$ cat config.mk
export PLATFORM = asap7
export DESIGN_NAME = traffic_light_nway
export DESIGN_NICKNAME = d
export VERILOG_FILES = /design/src/rtl/traffic_pkg.sv /design/src/rtl/traffic_tick_prescaler.sv /design/src/rtl/traffic_light_nway.sv
export SDC_FILE = /design/constraint.sdc
export NUM_CORES = 1
export LEC_CHECK = 0
export CORE_MARGIN = 2
export CORE_UTILIZATION = 39
export CORNER = TC
export DETAILED_ROUTE_END_ITERATION = 16
export DONT_BUFFER_PORTS = 1
export HOLD_SLACK_MARGIN = 5.0
export SLEW_MARGIN = 20
export SYNTH_ARGS = -nofsm -noshare
export SYNTH_HDL_FRONTEND = slang
export SYNTH_SLANG_ARGS = --single-unit
export TNS_END_PERCENT = 50
$ cat constraint.sdc
# times in ps, capacitances in fF
create_clock -name clk_50mhz -period 560 [get_ports clk_50mhz]
set_input_delay 56 -clock clk_50mhz [delete_from_list [all_inputs] [get_ports clk_50mhz]]
set_output_delay 56 -clock clk_50mhz [all_outputs]
set_load 2 [all_outputs]
$ cat src/rtl/traffic_pkg.sv
`default_nettype none
// ============================================================================
// traffic_pkg: shared state encoding, lamp codes and road-selection helpers
// Rev 1.0
// ============================================================================
package traffic_pkg;

  localparam int c_max_roads = 16;
  localparam int c_idx_w     = 4;

  typedef enum logic [1:0] {
    S_ALLRED = 2'd0,
    S_GREEN  = 2'd1,
    S_YELLOW = 2'd2,
    S_EMERG  = 2'd3
  } state_e;

  // Lamp code bit order is {red, yellow, green}.
  localparam logic [2:0] c_lamp_red    = 3'b100;
  localparam logic [2:0] c_lamp_yellow = 3'b010;
  localparam logic [2:0] c_lamp_green  = 3'b001;

  typedef struct packed {
    logic               valid;
    logic [c_idx_w-1:0] idx;
  } pick_t;

  function automatic pick_t lowest_set(input logic [c_max_roads-1:0] vec);
    pick_t r;
    r = '0;
    for (int i = c_max_roads - 1; i >= 0; i--) begin
      if (vec[i]) begin
        r.valid = 1'b1;
        r.idx   = c_idx_w'(i);
      end
    end
    return r;
  endfunction

  // Nearest set index strictly after cur, wrapping within n roads; cur itself is never returned.
  function automatic pick_t next_rr(input logic [c_max_roads-1:0] vec,
                                    input logic [c_idx_w-1:0]     cur,
                                    input int                     n);
    pick_t r;
    int    idx;
    r = '0;
    for (int off = c_max_roads - 1; off >= 1; off--) begin
      if (off < n) begin
        idx = int'(cur) + off;
        if (idx >= n) idx = idx - n;
        if (vec[idx]) begin
          r.valid = 1'b1;
          r.idx   = c_idx_w'(idx);
        end
      end
    end
    return r;
  endfunction

endpackage
`default_nettype wire

$ cat src/rtl/traffic_tick_prescaler.sv
`default_nettype none
// ============================================================================
// traffic_tick_prescaler: one-cycle tick every TICK_DIV clocks, restartable by clr
// Rev 1.0
// ============================================================================
module traffic_tick_prescaler #(
  parameter int TICK_DIV = 50000000
) (
  input  logic clk_50mhz,
  input  logic rst_n,
  input  logic clr,
  output logic tick
);

  localparam int                 c_cnt_w = (TICK_DIV > 1) ? $clog2(TICK_DIV) : 1;
  localparam logic [c_cnt_w-1:0] c_last  = c_cnt_w'(TICK_DIV - 1);

  logic [c_cnt_w-1:0] cnt_q;
  logic [c_cnt_w-1:0] cnt_d;

  assign tick = (cnt_q == c_last);

  always_comb begin
    cnt_d = cnt_q + c_cnt_w'(1);
    if (clr || tick) begin
      cnt_d = '0;
    end
  end

  always_ff @(posedge clk_50mhz or negedge rst_n) begin
    if (!rst_n) begin
      cnt_q <= '0;
    end else begin
      cnt_q <= cnt_d;
    end
  end

endmodule
`default_nettype wire

$ cat src/rtl/traffic_light_nway.sv
`default_nettype none
// ============================================================================
// traffic_light_nway: N-road round-robin intersection controller with demand
// skipping, emergency preemption and mandatory yellow/all-red clearance.
// Rev 1.0
// ============================================================================
module traffic_light_nway
  import traffic_pkg::*;
#(
  parameter int NUM_ROADS    = 4,
  parameter int TICK_DIV     = 50000000,
  parameter int GREEN_TICKS  = 10,
  parameter int YELLOW_TICKS = 3,
  parameter int ALLRED_TICKS = 1,
  parameter int TMR_W        = 8
) (
  input  logic                         clk_50mhz,
  input  logic                         rst_n,
  input  logic [NUM_ROADS-1:0]         emergency,
  input  logic [NUM_ROADS-1:0]         car_present,
  output logic [NUM_ROADS-1:0]         red,
  output logic [NUM_ROADS-1:0]         yellow,
  output logic [NUM_ROADS-1:0]         green,
  output logic [$clog2(NUM_ROADS)-1:0] active_road,
  output logic                         emerg_active
);

  localparam int               c_aw          = $clog2(NUM_ROADS);
  localparam logic [TMR_W-1:0] c_green_load  = TMR_W'(GREEN_TICKS - 1);
  localparam logic [TMR_W-1:0] c_yellow_load = TMR_W'(YELLOW_TICKS - 1);
  localparam logic [TMR_W-1:0] c_allred_load = TMR_W'(ALLRED_TICKS - 1);

  state_e                 state_q, state_d;
  logic [c_aw-1:0]        active_q, active_d;
  logic [c_aw-1:0]        target_q, target_d;
  logic [TMR_W-1:0]       timer_q, timer_d;
  logic [NUM_ROADS-1:0]   red_q, yellow_q, green_q;
  logic [NUM_ROADS-1:0]   red_d, yellow_d, green_d;
  logic                   emerg_q;

  logic                   tick;
  logic                   expire;
  logic                   entry;
  logic                   reload;
  logic [c_max_roads-1:0] emerg_ext;
  logic [c_max_roads-1:0] car_ext;
  pick_t                  win_pick;
  pick_t                  rr_pick;
  logic [c_aw-1:0]        win_road;
  logic [c_aw-1:0]        rr_road;
  logic [c_aw-1:0]        inc_road;
  logic                   unused_bits;

  assign emerg_ext = c_max_roads'(emergency);
  assign car_ext   = c_max_roads'(car_present);
  assign win_pick  = lowest_set(emerg_ext);
  assign rr_pick   = next_rr(car_ext, c_idx_w'(active_q), NUM_ROADS);
  assign win_road  = win_pick.idx[c_aw-1:0];
  assign rr_road   = rr_pick.idx[c_aw-1:0];
  assign inc_road  = (active_q == c_aw'(NUM_ROADS - 1)) ? '0 : active_q + c_aw'(1);

  assign unused_bits = ^{win_pick.idx, rr_pick.idx, emerg_ext, car_ext};

  assign expire = tick && (timer_q == '0);
  assign entry  = (state_d != state_q);

  traffic_tick_prescaler #(
    .TICK_DIV (TICK_DIV)
  ) u_prescaler (
    .clk_50mhz (clk_50mhz),
    .rst_n     (rst_n),
    .clr       (entry),
    .tick      (tick)
  );

  always_comb begin
    state_d  = state_q;
    active_d = active_q;
    target_d = target_q;
    reload   = 1'b0;
    unique case (state_q)
      S_ALLRED: begin
        if (win_pick.valid) target_d = win_road;
        if (expire) begin
          active_d = target_d;
          state_d  = emergency[target_d] ? S_EMERG : S_GREEN;
        end
      end
      S_GREEN: begin
        // A live emergency request beats timer expiry on the same edge.
        if (win_pick.valid) begin
          if (win_road == active_q) begin
            state_d = S_EMERG;
          end else begin
            state_d  = S_YELLOW;
            target_d = win_road;
          end
        end else if (expire) begin
          if (rr_pick.valid) begin
            state_d  = S_YELLOW;
            target_d = rr_road;
          end else begin
            reload = 1'b1;
          end
        end
      end
      S_YELLOW: begin
        if (win_pick.valid) target_d = win_road;
        if (expire) state_d = S_ALLRED;
      end
      S_EMERG: begin
        if (!emergency[active_q]) begin
          state_d  = S_YELLOW;
          target_d = win_pick.valid ? win_road :
                     rr_pick.valid  ? rr_road  : inc_road;
        end
      end
      default: state_d = S_ALLRED;
    endcase
  end

  always_comb begin
    timer_d = timer_q;
    if (entry) begin
      unique case (state_d)
        S_GREEN:  timer_d = c_green_load;
        S_YELLOW: timer_d = c_yellow_load;
        S_ALLRED: timer_d = c_allred_load;
        default:  timer_d = '0;
      endcase
    end else if (reload) begin
      timer_d = c_green_load;
    end else if (tick && (timer_q != '0)) begin
      timer_d = timer_q - TMR_W'(1);
    end
  end

  // Lamps are decoded from next-state values so they switch on the same edge as the state.
  for (genvar i = 0; i < NUM_ROADS; i++) begin : g_lamp
    logic [2:0] code;
    always_comb begin
      code = c_lamp_red;
      if (active_d == c_aw'(i)) begin
        unique case (state_d)
          S_GREEN, S_EMERG: code = c_lamp_green;
          S_YELLOW:         code = c_lamp_yellow;
          default:          code = c_lamp_red;
        endcase
      end
    end
    assign red_d[i]    = code[2];
    assign yellow_d[i] = code[1];
    assign green_d[i]  = code[0];
  end

  always_ff @(posedge clk_50mhz or negedge rst_n) begin
    if (!rst_n) begin
      state_q  <= S_ALLRED;
      active_q <= c_aw'(NUM_ROADS - 1);
      target_q <= '0;
      timer_q  <= c_allred_load;
      red_q    <= '1;
      yellow_q <= '0;
      green_q  <= '0;
      emerg_q  <= 1'b0;
    end else begin
      state_q  <= state_d;
      active_q <= active_d;
      target_q <= target_d;
      timer_q  <= timer_d;
      red_q    <= red_d;
      yellow_q <= yellow_d;
      green_q  <= green_d;
      emerg_q  <= (state_d == S_EMERG);
    end
  end

  assign red          = red_q;
  assign yellow       = yellow_q;
  assign green        = green_q;
  assign active_road  = active_q;
  assign emerg_active = emerg_q;

endmodule
`default_nettype wire

==> results of run 1 <==
-- worst max-delay path, stage by stage, from the launching register on --
cell and delay, ps:
DFFASRHQNx1_ASAP7_75t_R 84, OR5x1_ASAP7_75t_R 74, NOR3x1_ASAP7_75t_R 34, AND5x2_ASAP7_75t_R 58, OAI21x1_ASAP7_75t_R 15, OR3x1_ASAP7_75t_R 53, OAI21x1_ASAP7_75t_R 26, NOR2x1_ASAP7_75t_R 68
AND2x2_ASAP7_75t_R 49
-- cells in the mapped netlist (all sizes together) (4+ instances only) --
cell type,n
AND3,31
INV,32
AOI21,4
OR3,24
AND2,21
OR4,5
AND4,12
AND5,4
DFFASRHQN,53
NAND2,26
BUF,11
OA211,5
OR2,10
OA21,10
XNOR2,5
OAI21,12
NOR2,14
AO21,12
-- cell type report --
| type | count | area, µm² |
|---|---|---|
| multi-input cells | 211 | 21.1 |
| inverters | 32 | 1.41 |
| repair buffers | 9 | 1.11 |
| clock buffers | 5 | 0.365 |
| flip-flops and latches | 53 | 20.1 |
| well taps | 76 | 2.22 |
| tie cells | 53 | 2.32 |
| clock inverters | 3 | 0.321 |
| fillers | 554 | 58.6 |
-- per-layer routing --
metal  vias to the layer above  GRT usage  routed length [µm]
M1                        1119          -                   -
M2                        1615      0.103                 312
M3                          99     0.0830                 363
M4                          12     0.0145                  57
M5                           0    0.00799                  14
M6                           0          0                   0
M7                           -          0                   0
-- registers in the layout, summed over array words and instances, names as in the netlist --
register,flops
red,4
timer_q,8
state_q,2
green,4
u_prescaler.cnt_q,26
yellow,4
target_q,2
active_road,2
emerg_active,1
-- final timing paths --
| kind | cells past startpoint | slack [ps] | endpoint | startpoint |
|---|---|---|---|---|
| setup / recovery | 8 | 86 | u_prescaler.cnt_q[25] | u_prescaler.cnt_q[1] |
| hold / removal | 3 | 16 | u_prescaler.cnt_q[0] | rst_n |
| setup reg to reg | 8 | 86 | u_prescaler.cnt_q[25] | u_prescaler.cnt_q[1] |
| hold reg to reg | 1 | 56 | target_q[1] | target_q[1] |
| max in group asynchronous | 4 | 473 | active_road[0] | rst_n |
| min in group clk_50mhz | 4 | 30 | target_q[0] | emergency[0] |
-- metrics by stage --
stage           util  power [µW]  instance area (µm²)  cells
4_1_cts        0.448         189                 48.1    437
3_5_place_dp   0.441         137                 47.4    428
3_3_place_gp   0.441         136                 47.4    428
5_1_grt        0.455         197                 48.9    442
6_report       0.455         190                 48.9    442
2_1_floorplan      -         133                 45.7    360
-- timing repair --
| item | 4_1_cts | 5_1_grt |
|---|---|---|
| endpoints found under the hold margin | 53 | 11 |
| hold buffers | 1 | 3 |
| gates resized for setup | 0 | 0 |
-- kinds of logic (layout without fill, tap and decap cells) --
logic type                Yosys count  count (layout)  share of synthesized area
AOI/OAI and AO/OA                  50              50                      0.127
other                               1              53                    0.00101
buffers and inverters              43              49                     0.0514
DFF                                53              53                      0.463
and+or+nand+nor                   153             153                      0.328
xor gates and xnor gates            8               8                     0.0296
-- power groups by stage --
stage	registers [µW]	logic (µW)	clock network (µW)
after floorplan	99.6	33.8	0
after global placement	101	34.8	0
after detailed placement	101	35.5	0
after CTS	98.3	37.7	53.4
after global routing	99.2	41.3	56.4
final	98.5	39.3	51.9
-- cells in the final DEF (no fill, tap or decap), drive strengths merged, types with 2 or more instances in the layout --
master,n
NOR2,14
AO21,12
AO32,2
OR4,5
AND5,4
NOR3,2
OA21,10
OAI21,12
XNOR2,5
OR2,10
DFFASRHQN,53
OR5,3
OR3,24
INV,35
AND3,31
AND2,21
NAND2,26
AOI21,4
XOR2,3
OA211,5
TIEHI,53
BUF,14
AND4,12
==> results.py, run 1 <==
metrics = {
    "run_status": {
        "status": "finished, final reports clean",
    },
    "logic_synthesis": {
        "post-synth-top-area-fraction": 0.463,
        "netlist_top_cells_area": "DFFASRHQNx1_ASAP7_75t_R (46%), AND3x1_ASAP7_75t_R (6.0%), NAND2x1_ASAP7_75t_R (5.2%), OR3x1_ASAP7_75t_R (4.8%), AND2x2_ASAP7_75t_R (4.2%)",
        "synth_area_leader_cell": "DFFASRHQNx1_ASAP7_75t_R",
        "synth_sequential_area_ratio": 0.463,
        "synth_top_flop_cell": "DFFASRHQNx1_ASAP7_75t_R",
        "synth-seq-cells": 53,
        "postSynthCellCount": 308,
        "avgSynthCellArea_um2": 0.141,
        "async_flop_share": 1.00,
        "yosysWarningCount": 1,
        "post_synth_instance_area_um2": 43.4,
        "netlist-cell-type-count": 33,
    },
    "sta": {
        "fmax_mhz": 2110,
        "post-route-period-util": 0.847,
        "finalWorstPathRequiredPeriod_ps": 474,
        "hold-worst-slack_ps": 16.2,
        "drv_slew": 0,
        "maxSlewHeadroom": 0.500,
        "final-setup-viol-count": 0,
        "finalHoldViolations": 0,
        "clock-skew-final_ps": 8.87,
        "setup_total_neg_slack_ps": 0,
        "post-route-worst-setup-slack_ps": 85.5,
        "rsz_0062_raised_after_global_routing": "false",
        "worstMarginPinSlew_ps": 160,
    },
    "worst_setup_path": {
        "worstSetupEndpointType": "register",
        "worstSetupStartpointType": "register",
        "worst_ep_arrival_time_ps": 532,
        "worst-setup-path-type": "reg2reg",
        "crit_path_max_fanout": 24,
        "worst-endpoint-required_ps": 618,
    },
    "clocking": {
        "cts_buffer_depth": 2,
        "cts_made_buffers": 5,
        "htree_levels": 2,
        "clock-sinks": 53,
        "clk_pin_slew_ps": 55,
        "postCtsSetupRepairBufs": 0,
        "cts_tree": "built",
        "worst_skew_pair.late_latency_ps": 62,
        "cts-root-buf": "BUFx2_ASAP7_75t_R",
    },
    "routing": {
        "total_length_of_routed_wires_um": 747,
        "vias": 2845,
        "first_pass_iters": 3,
        "wl_per_cell_um": 1.69,
        "drt-initial-drc-count": 77,
        "final_antenna_net_count": 0,
        "detail_route.drc_violations": 0,
        "dr_vias_cell": 6.44,
    },
    "power": {
        "power.switching_uw": 68.2,
        "total_leakage_power_uw": 0.0346,
        "intPower_uw": 121,
        "power.share.clock": 0.274,
        "ir_worst_vdd_mv": 1.26,
        "combPwrFrac": 0.207,
        "power_density_mw_per_mm2": 3880,
        "sw_frac_of_total": 0.359,
        "power.sequential.fraction": 0.519,
    },
    "place": {
        "placement.setup.worst_slack_ps": 97.1,
        "gp_routability_congestion": 0.535,
        "place.detailed.hpwl_um": 553,
        "placement.io_buffers": 0,
    },
    "floorplanning": {
        "die_height_um": 14.6,
        "row_count": 38,
        "floorplan.die.width_um": 14.6,
        "design.die.area_um2": 212,
        "initial_utilization": 0.404,
        "pin_count": 25,
        "placeableCoreArea_um2": 107,
    },
    "finish": {
        "finish.net_count": 375,
        "antennaDiodeCount": 0,
        "area.growth.synth_to_final_pct": 12.6,
        "drive_gt1_frac": 0.208,
    },
    "global_route": {
        "first_global_vias": 2587,
        "first_pass_grt_wire_length_um": 1250,
        "grt_max_degree": 54,
        "global_route.overflow_total": 0,
        "grt_usage": 0.0430,
    },
    "hold_path": {
        "hold_crit_path_type": "in2async",
    },
    "flow_run": {
        "maxCapViolations": 0,
    },
}
Note: power is estimated with default switching activity, not from simulation.
==> inputs of run 2 (changes only) <==
==> constraint.sdc (replaced) <==
# times in ps, capacitances in fF
create_clock -name clk_50mhz -period 380 [get_ports clk_50mhz]
set_input_delay 38 -clock clk_50mhz [delete_from_list [all_inputs] [get_ports clk_50mhz]]
set_output_delay 38 -clock clk_50mhz [all_outputs]
set_load 2 [all_outputs]
==> run 2 against run 1 <==
Against the previous run: combinational power increased by 140%; power rose by 62%; sequential share of layout area is 3.9 points lower; fmax rose by 27%; final cell count increased by 10%; worst hold slack worse by 1.4 ps; setup slack got worse by 78 ps; via count grew 9.1%.
==> results.py, run 2 (synthesized netlist as in run 1, its figures left out) <==
metrics = {
    "global_route": {
        "grt_usage": 0.0452,
        "first_global_vias": 2872,
        "grt_busiest_layer": "M2",
        "grt_util_m2": 0.103,
        "grt.m4_usage": 0.0147,
        "grt_util_m3": 0.0928,
        "global_route.overflow_total": 0,
        "grt_max_degree": 54,
        "first_pass_grt_wire_length_um": 1310,
    },
    "place": {
        "gp_routability_congestion": 0.552,
        "placedCellCount": 465,
        "place.detailed.hpwl_um": 597,
        "placement.setup.worst_slack_ps": -17.6,
        "placement.io_buffers": 0,
    },
    "routing": {
        "dr_vias_cell": 6.38,
        "drt-initial-drc-count": 70,
        "first_pass_iters": 3,
        "detail_route.drc_violations": 0,
        "total_length_of_routed_wires_um": 818,
        "wl_per_cell_um": 1.68,
        "vias": 3105,
        "final_antenna_net_count": 0,
    },
    "run_status": {
        "status": "finished, final reports clean",
    },
    "finish": {
        "reg.largest.list": "u_prescaler.cnt_q (26), timer_q (8)",
        "seq_area_um2": 20.1,
        "drive_gt1_frac": 0.311,
        "largest-register": "u_prescaler.cnt_q",
        "finish.net_count": 421,
        "multi_input_comb_area_um2": 21.7,
        "num-fill-cells": 515,
        "area.growth.synth_to_final_pct": 24.2,
        "instances_no_fill": 487,
        "largest_reg_flops": 26,
        "layout.cells.most_common_list": "DFFASRHQNx1_ASAP7_75t_R (53), TIEHIx1_ASAP7_75t_R (53), BUFx3_ASAP7_75t_R (45), INVx1_ASAP7_75t_R (31), AND3x1_ASAP7_75t_R (30)",
        "antennaDiodeCount": 0,
    },
    "sta": {
        "drv_slew": 0,
        "finalWorstPathRequiredPeriod_ps": 372,
        "rsz_0062_raised_after_global_routing": "true",
        "worstMarginPinSlew_ps": 77.9,
        "post-route-period-util": 0.980,
        "post-route-worst-setup-slack_ps": 7.78,
        "hold-worst-slack_ps": 14.8,
        "final-setup-viol-count": 0,
        "finalHoldViolations": 0,
        "maxSlewHeadroom": 0.756,
        "fmax_mhz": 2690,
        "clock-skew-final_ps": 8.39,
    },
    "worst_setup_path": {
        "worst-endpoint-required_ps": 438,
        "worstSetupStartpointType": "register",
        "worst_ep_arrival_time_ps": 430,
        "worstSetupEndpointType": "register",
        "worst-setup-path-type": "reg2reg",
        "crit_path_max_fanout": 6,
    },
    "floorplanning": {
        "row_count": 38,
        "floorplan.die.width_um": 14.6,
        "die_height_um": 14.6,
        "placeableCoreArea_um2": 107,
        "pin_count": 25,
        "initial_utilization": 0.404,
        "design.die.area_um2": 212,
    },
    "clocking": {
        "cts-root-buf": "BUFx2_ASAP7_75t_R",
        "worst_skew_pair.late_latency_ps": 60,
        "clk_pin_slew_ps": 50,
        "cts_tree": "built",
        "clock-sinks": 53,
        "cts_buffer_depth": 2,
        "cts_made_buffers": 5,
        "htree_levels": 2,
    },
    "flow_run": {
        "maxCapViolations": 0,
    },
    "power": {
        "power.sequential.fraction": 0.440,
        "totalPowerFinal_uw": 306,
        "power_density_mw_per_mm2": 5680,
        "power.switching_uw": 102,
        "power.share.clock": 0.258,
        "combPwrFrac": 0.302,
        "total_leakage_power_uw": 0.0445,
        "intPower_uw": 205,
        "ir_worst_vdd_mv": 2.29,
        "sw_frac_of_total": 0.332,
    },
    "hold_path": {
        "hold_crit_path_type": "in2reg",
    },
}
[run 2: repair_timing]
action / CTS / global route
hold endpoints to repair: 53 / 11
setup buffers: 3 / 5
setup endpoints to repair: 37 / 39
cloned: 0 / 2
gates resized for setup: 4 / 9
pin swaps: 2 / 12
hold buffers: 1 / 3
[run 2: worst paths after layout]
kind	from	end	slack [ps]	cells after the start
max in group asynchronous	rst_n	active_road[1]	320	4
min in group asynchronous	rst_n	u_prescaler.cnt_q[9]	18	4
max	u_prescaler.cnt_q[8]	u_prescaler.cnt_q[15]	8	10
min	emergency[0]	target_q[0]	15	4
max reg2reg	u_prescaler.cnt_q[8]	u_prescaler.cnt_q[15]	8	10
min reg2reg	target_q[1]	target_q[1]	56	1
[run 2: critical path, stage by stage (launching register included)]
cell	delay [ps]
DFFASRHQNx1_ASAP7_75t_R	69
BUFx3_ASAP7_75t_R	22
AND4x1_ASAP7_75t_R	33
AND5x2_ASAP7_75t_R	37
AND5x2_ASAP7_75t_R	51
OAI21x1_ASAP7_75t_R	15
OR3x2_ASAP7_75t_R	45
OAI21x1_ASAP7_75t_R	26
NOR2x2_ASAP7_75t_R	25
BUFx4f_ASAP7_75t_R	27
AND3x1_ASAP7_75t_R	18
[run 2: power by group through the flow]
stage          logic, µW  clock network, µW  registers (µW)
3_5_place_dp        81.7                  0             139
4_1_cts             88.8               80.9             135
6_report            92.5               79.0             135
3_3_place_gp        80.7                  0             139
5_1_grt             96.4               85.5             136
2_1_floorplan       49.8                  0             147
[run 2: area by class of cell]
cell class | count | area share
clock inverters | 1 | 0.00595
inverters | 32 | 0.0262
clock buffers | 6 | 0.0105
tie cells | 53 | 0.0430
repair buffers | 55 | 0.0989
well taps | 76 | 0.0411
flip-flops and latches | 53 | 0.372
multi-input cells | 211 | 0.402
[run 2: metal layers]
metal | routed length, µm | up-vias
M4 | 63 | 14
M6 | 0 | 0
M1 | - | 1209
M3 | 412 | 118
M7 | 0 | -
M2 | 325 | 1764
M5 | 15 | 0
[run 2: through the flow]
stage | util | instance area [µm²] | setup TNS (ps)
after global placement | 0.472 | 50.7 | -31.3
after detailed placement | 0.472 | 50.7 | -92.7
after global routing | 0.502 | 53.9 | -12.5
final | 0.502 | 53.9 | 0
after floorplan | - | 45.8 | -444
after CTS | 0.484 | 52.1 | 0
==> inputs of run 3 (changes only) <==
--- a/config.mk
+++ b/config.mk
@@ -6,11 +6,12 @@
 export NUM_CORES = 1
 export LEC_CHECK = 0
 export CORE_MARGIN = 2
-export CORE_UTILIZATION = 39
+export CORE_UTILIZATION = 55
 export CORNER = TC
 export DETAILED_ROUTE_END_ITERATION = 16
 export DONT_BUFFER_PORTS = 1
 export HOLD_SLACK_MARGIN = 5.0
+export PLACE_DENSITY = 0.76
 export SLEW_MARGIN = 20
 export SYNTH_ARGS = -nofsm -noshare
 export SYNTH_HDL_FRONTEND = slang
==> run 3 against run 2 <==
Against the previous run: non-clock buffer count rose by 6; clock skew fell by 0.67 ps; clock power fell by 2%; worst hold slack got worse by 3.6 ps; setup slack got worse by 5.1 ps; core utilization rose by 21 points; final cell count fell by 1.0%; global-route usage rose by 1.2 points; largest cell class unchanged.
==> results.py, run 3 (synthesized netlist as in run 1, its figures left out) <==
metrics = {
    "finish": {
        "instances_no_fill": 482,
        "area.growth.synth_to_final_pct": 24.4,
        "layout.core_utilization": 0.711,
        "largest_reg_flops": 26,
        "reg.largest.list": "u_prescaler.cnt_q (26), timer_q (8)",
        "antennaDiodeCount": 0,
        "largest-register": "u_prescaler.cnt_q",
        "drive_gt1_frac": 0.328,
        "layout.cells.most_common_list": "DFFASRHQNx1_ASAP7_75t_R (53), TIEHIx1_ASAP7_75t_R (53), BUFx3_ASAP7_75t_R (51), INVx1_ASAP7_75t_R (31), AND3x1_ASAP7_75t_R (29)",
        "finish.net_count": 427,
    },
    "routing": {
        "detail_route.drc_violations": 0,
        "m3_wire_len_um": 441,
        "dr_vias_cell": 6.44,
        "wl_m2_um": 291,
        "drt-initial-drc-count": 75,
        "total_length_of_routed_wires_um": 811,
        "vias": 3104,
        "final_antenna_net_count": 0,
        "maxUsedRoutingLayer": "M5",
        "m4_wirelength_um": 67,
        "first_pass_iters": 3,
        "wl_per_cell_um": 1.68,
    },
    "hold_path": {
        "hold_crit_path_type": "in2reg",
    },
    "sta": {
        "worstMarginPinSlew_ps": 75.1,
        "finalHoldViolations": 0,
        "finalWorstPathRequiredPeriod_ps": 377,
        "clock-skew-final_ps": 7.72,
        "post-route-worst-setup-slack_ps": 2.63,
        "fmax_mhz": 2650,
        "drv_slew": 0,
        "setup_total_neg_slack_ps": 0,
        "maxSlewHeadroom": 0.765,
        "post-route-period-util": 0.993,
        "hold-worst-slack_ps": 11.2,
        "final-setup-viol-count": 0,
        "rsz_0062_raised_after_global_routing": "true",
    },
    "global_route": {
        "first_global_vias": 2860,
        "first_pass_grt_wire_length_um": 1290,
        "grt_max_degree": 54,
        "grt_usage": 0.0575,
        "global_route.overflow_total": 0,
    },
    "floorplanning": {
        "placeableCoreArea_um2": 76.0,
        "die_height_um": 12.9,
        "design.die.area_um2": 166,
        "floorplan.die.width_um": 12.9,
        "pin_count": 25,
        "row_count": 32,
        "initial_utilization": 0.571,
    },
    "clocking": {
        "clk_pin_slew_ps": 54,
        "cts_made_buffers": 5,
        "clock-sinks": 53,
        "cts_tree": "built",
        "worst_skew_pair.late_latency_ps": 61,
        "cts-root-buf": "BUFx2_ASAP7_75t_R",
        "cts_buffer_depth": 2,
        "htree_levels": 2,
    },
    "worst_setup_path": {
        "worst-endpoint-required_ps": 426,
        "worstSetupStartpointType": "register",
        "worst-setup-path-type": "reg2reg",
        "ff2ff_setup_slack_ps": 3,
        "crit_path_max_fanout": 3,
        "worst_ep_arrival_time_ps": 424,
        "worstSetupEndpointType": "register",
    },
    "power": {
        "combPwrFrac": 0.311,
        "sw_frac_of_total": 0.353,
        "power_density_mw_per_mm2": 5700,
        "power.share.clock": 0.250,
        "power.switching_uw": 109,
        "power.sequential.fraction": 0.438,
        "total_leakage_power_uw": 0.0459,
        "intPower_uw": 199,
        "ir_worst_vdd_mv": 1.89,
    },
    "place": {
        "placedCellCount": 452,
        "placement.io_buffers": 0,
        "place.detailed.hpwl_um": 585,
        "placement.setup.worst_slack_ps": -16.8,
        "gp_routability_congestion": 0.571,
    },
    "flow_run": {
        "maxCapViolations": 0,
    },
    "run_status": {
        "status": "finished, final reports clean",
    },
}
run 3: metrics by stage:
step | power (µW) | instance area, µm²
2_1_floorplan | 197 | 45.8
3_3_place_gp | 219 | 50.3
5_1_grt | 318 | 54.0
4_1_cts | 296 | 51.4
3_5_place_dp | 220 | 50.3
6_report | 308 | 54.0
run 3: path summary, 6_finish.rpt:
kind	depth (start not counted)	to	from
max	8	u_prescaler.cnt_q[23]	u_prescaler.cnt_q[4]
min	4	target_q[0]	emergency[0]
max reg2reg	8	u_prescaler.cnt_q[23]	u_prescaler.cnt_q[4]
min reg2reg	1	target_q[1]	target_q[1]
max in group asynchronous	5	active_road[0]	rst_n
min in group asynchronous	4	timer_q[5]	rst_n
run 3: power groups by stage:
stage,registers [µW],clock network [µW],logic (µW)
floorplan,147,0,49.8
global placement,139,0,79.7
detailed placement,139,0,81.2
global route,136,82.1,100
CTS,135,77.1,84.5
finish,135,77.1,95.9
run 3: metal layers:
layer	global-route usage	vias to the layer above
M1	-	1222
M2	0.123	1726
M3	0.126	141
M4	0.0175	15
M5	0.00936	0
M6	0	0
M7	0	-
run 3: worst max-delay path, stage by stage, from the launching register on:
cell and delay, ps:
DFFASRHQNx1_ASAP7_75t_R 71, OR5x1_ASAP7_75t_R 53, OR5x1_ASAP7_75t_R 46, OR5x1_ASAP7_75t_R 52, OR3x2_ASAP7_75t_R 41, OR3x1_ASAP7_75t_R 33, OR2x2_ASAP7_75t_R 28, NAND2x1_ASAP7_75t_R 11
AND3x2_ASAP7_75t_R 28
run 3: repair_timing:
action / CTS / global route
setup endpoints to repair: 31 / 39
pin swaps: 4 / 9
hold buffers: 1 / 3
cloned: 0 / 2
setup buffers: 2 / 12
gates resized for setup: 4 / 12
endpoints found under the hold margin: 53 / 29
run 3: layout make-up:
cell class / count / area (µm²)
Fill cell: 397 / 22.0
Multi-Input combinational cell: 211 / 21.7
Sequential cell: 53 / 20.1
Timing Repair Buffer: 61 / 5.95
Tie cell: 53 / 2.32
Tap cell: 64 / 1.87
Inverter: 32 / 1.43
Clock buffer: 5 / 0.365
Clock inverter: 3 / 0.306
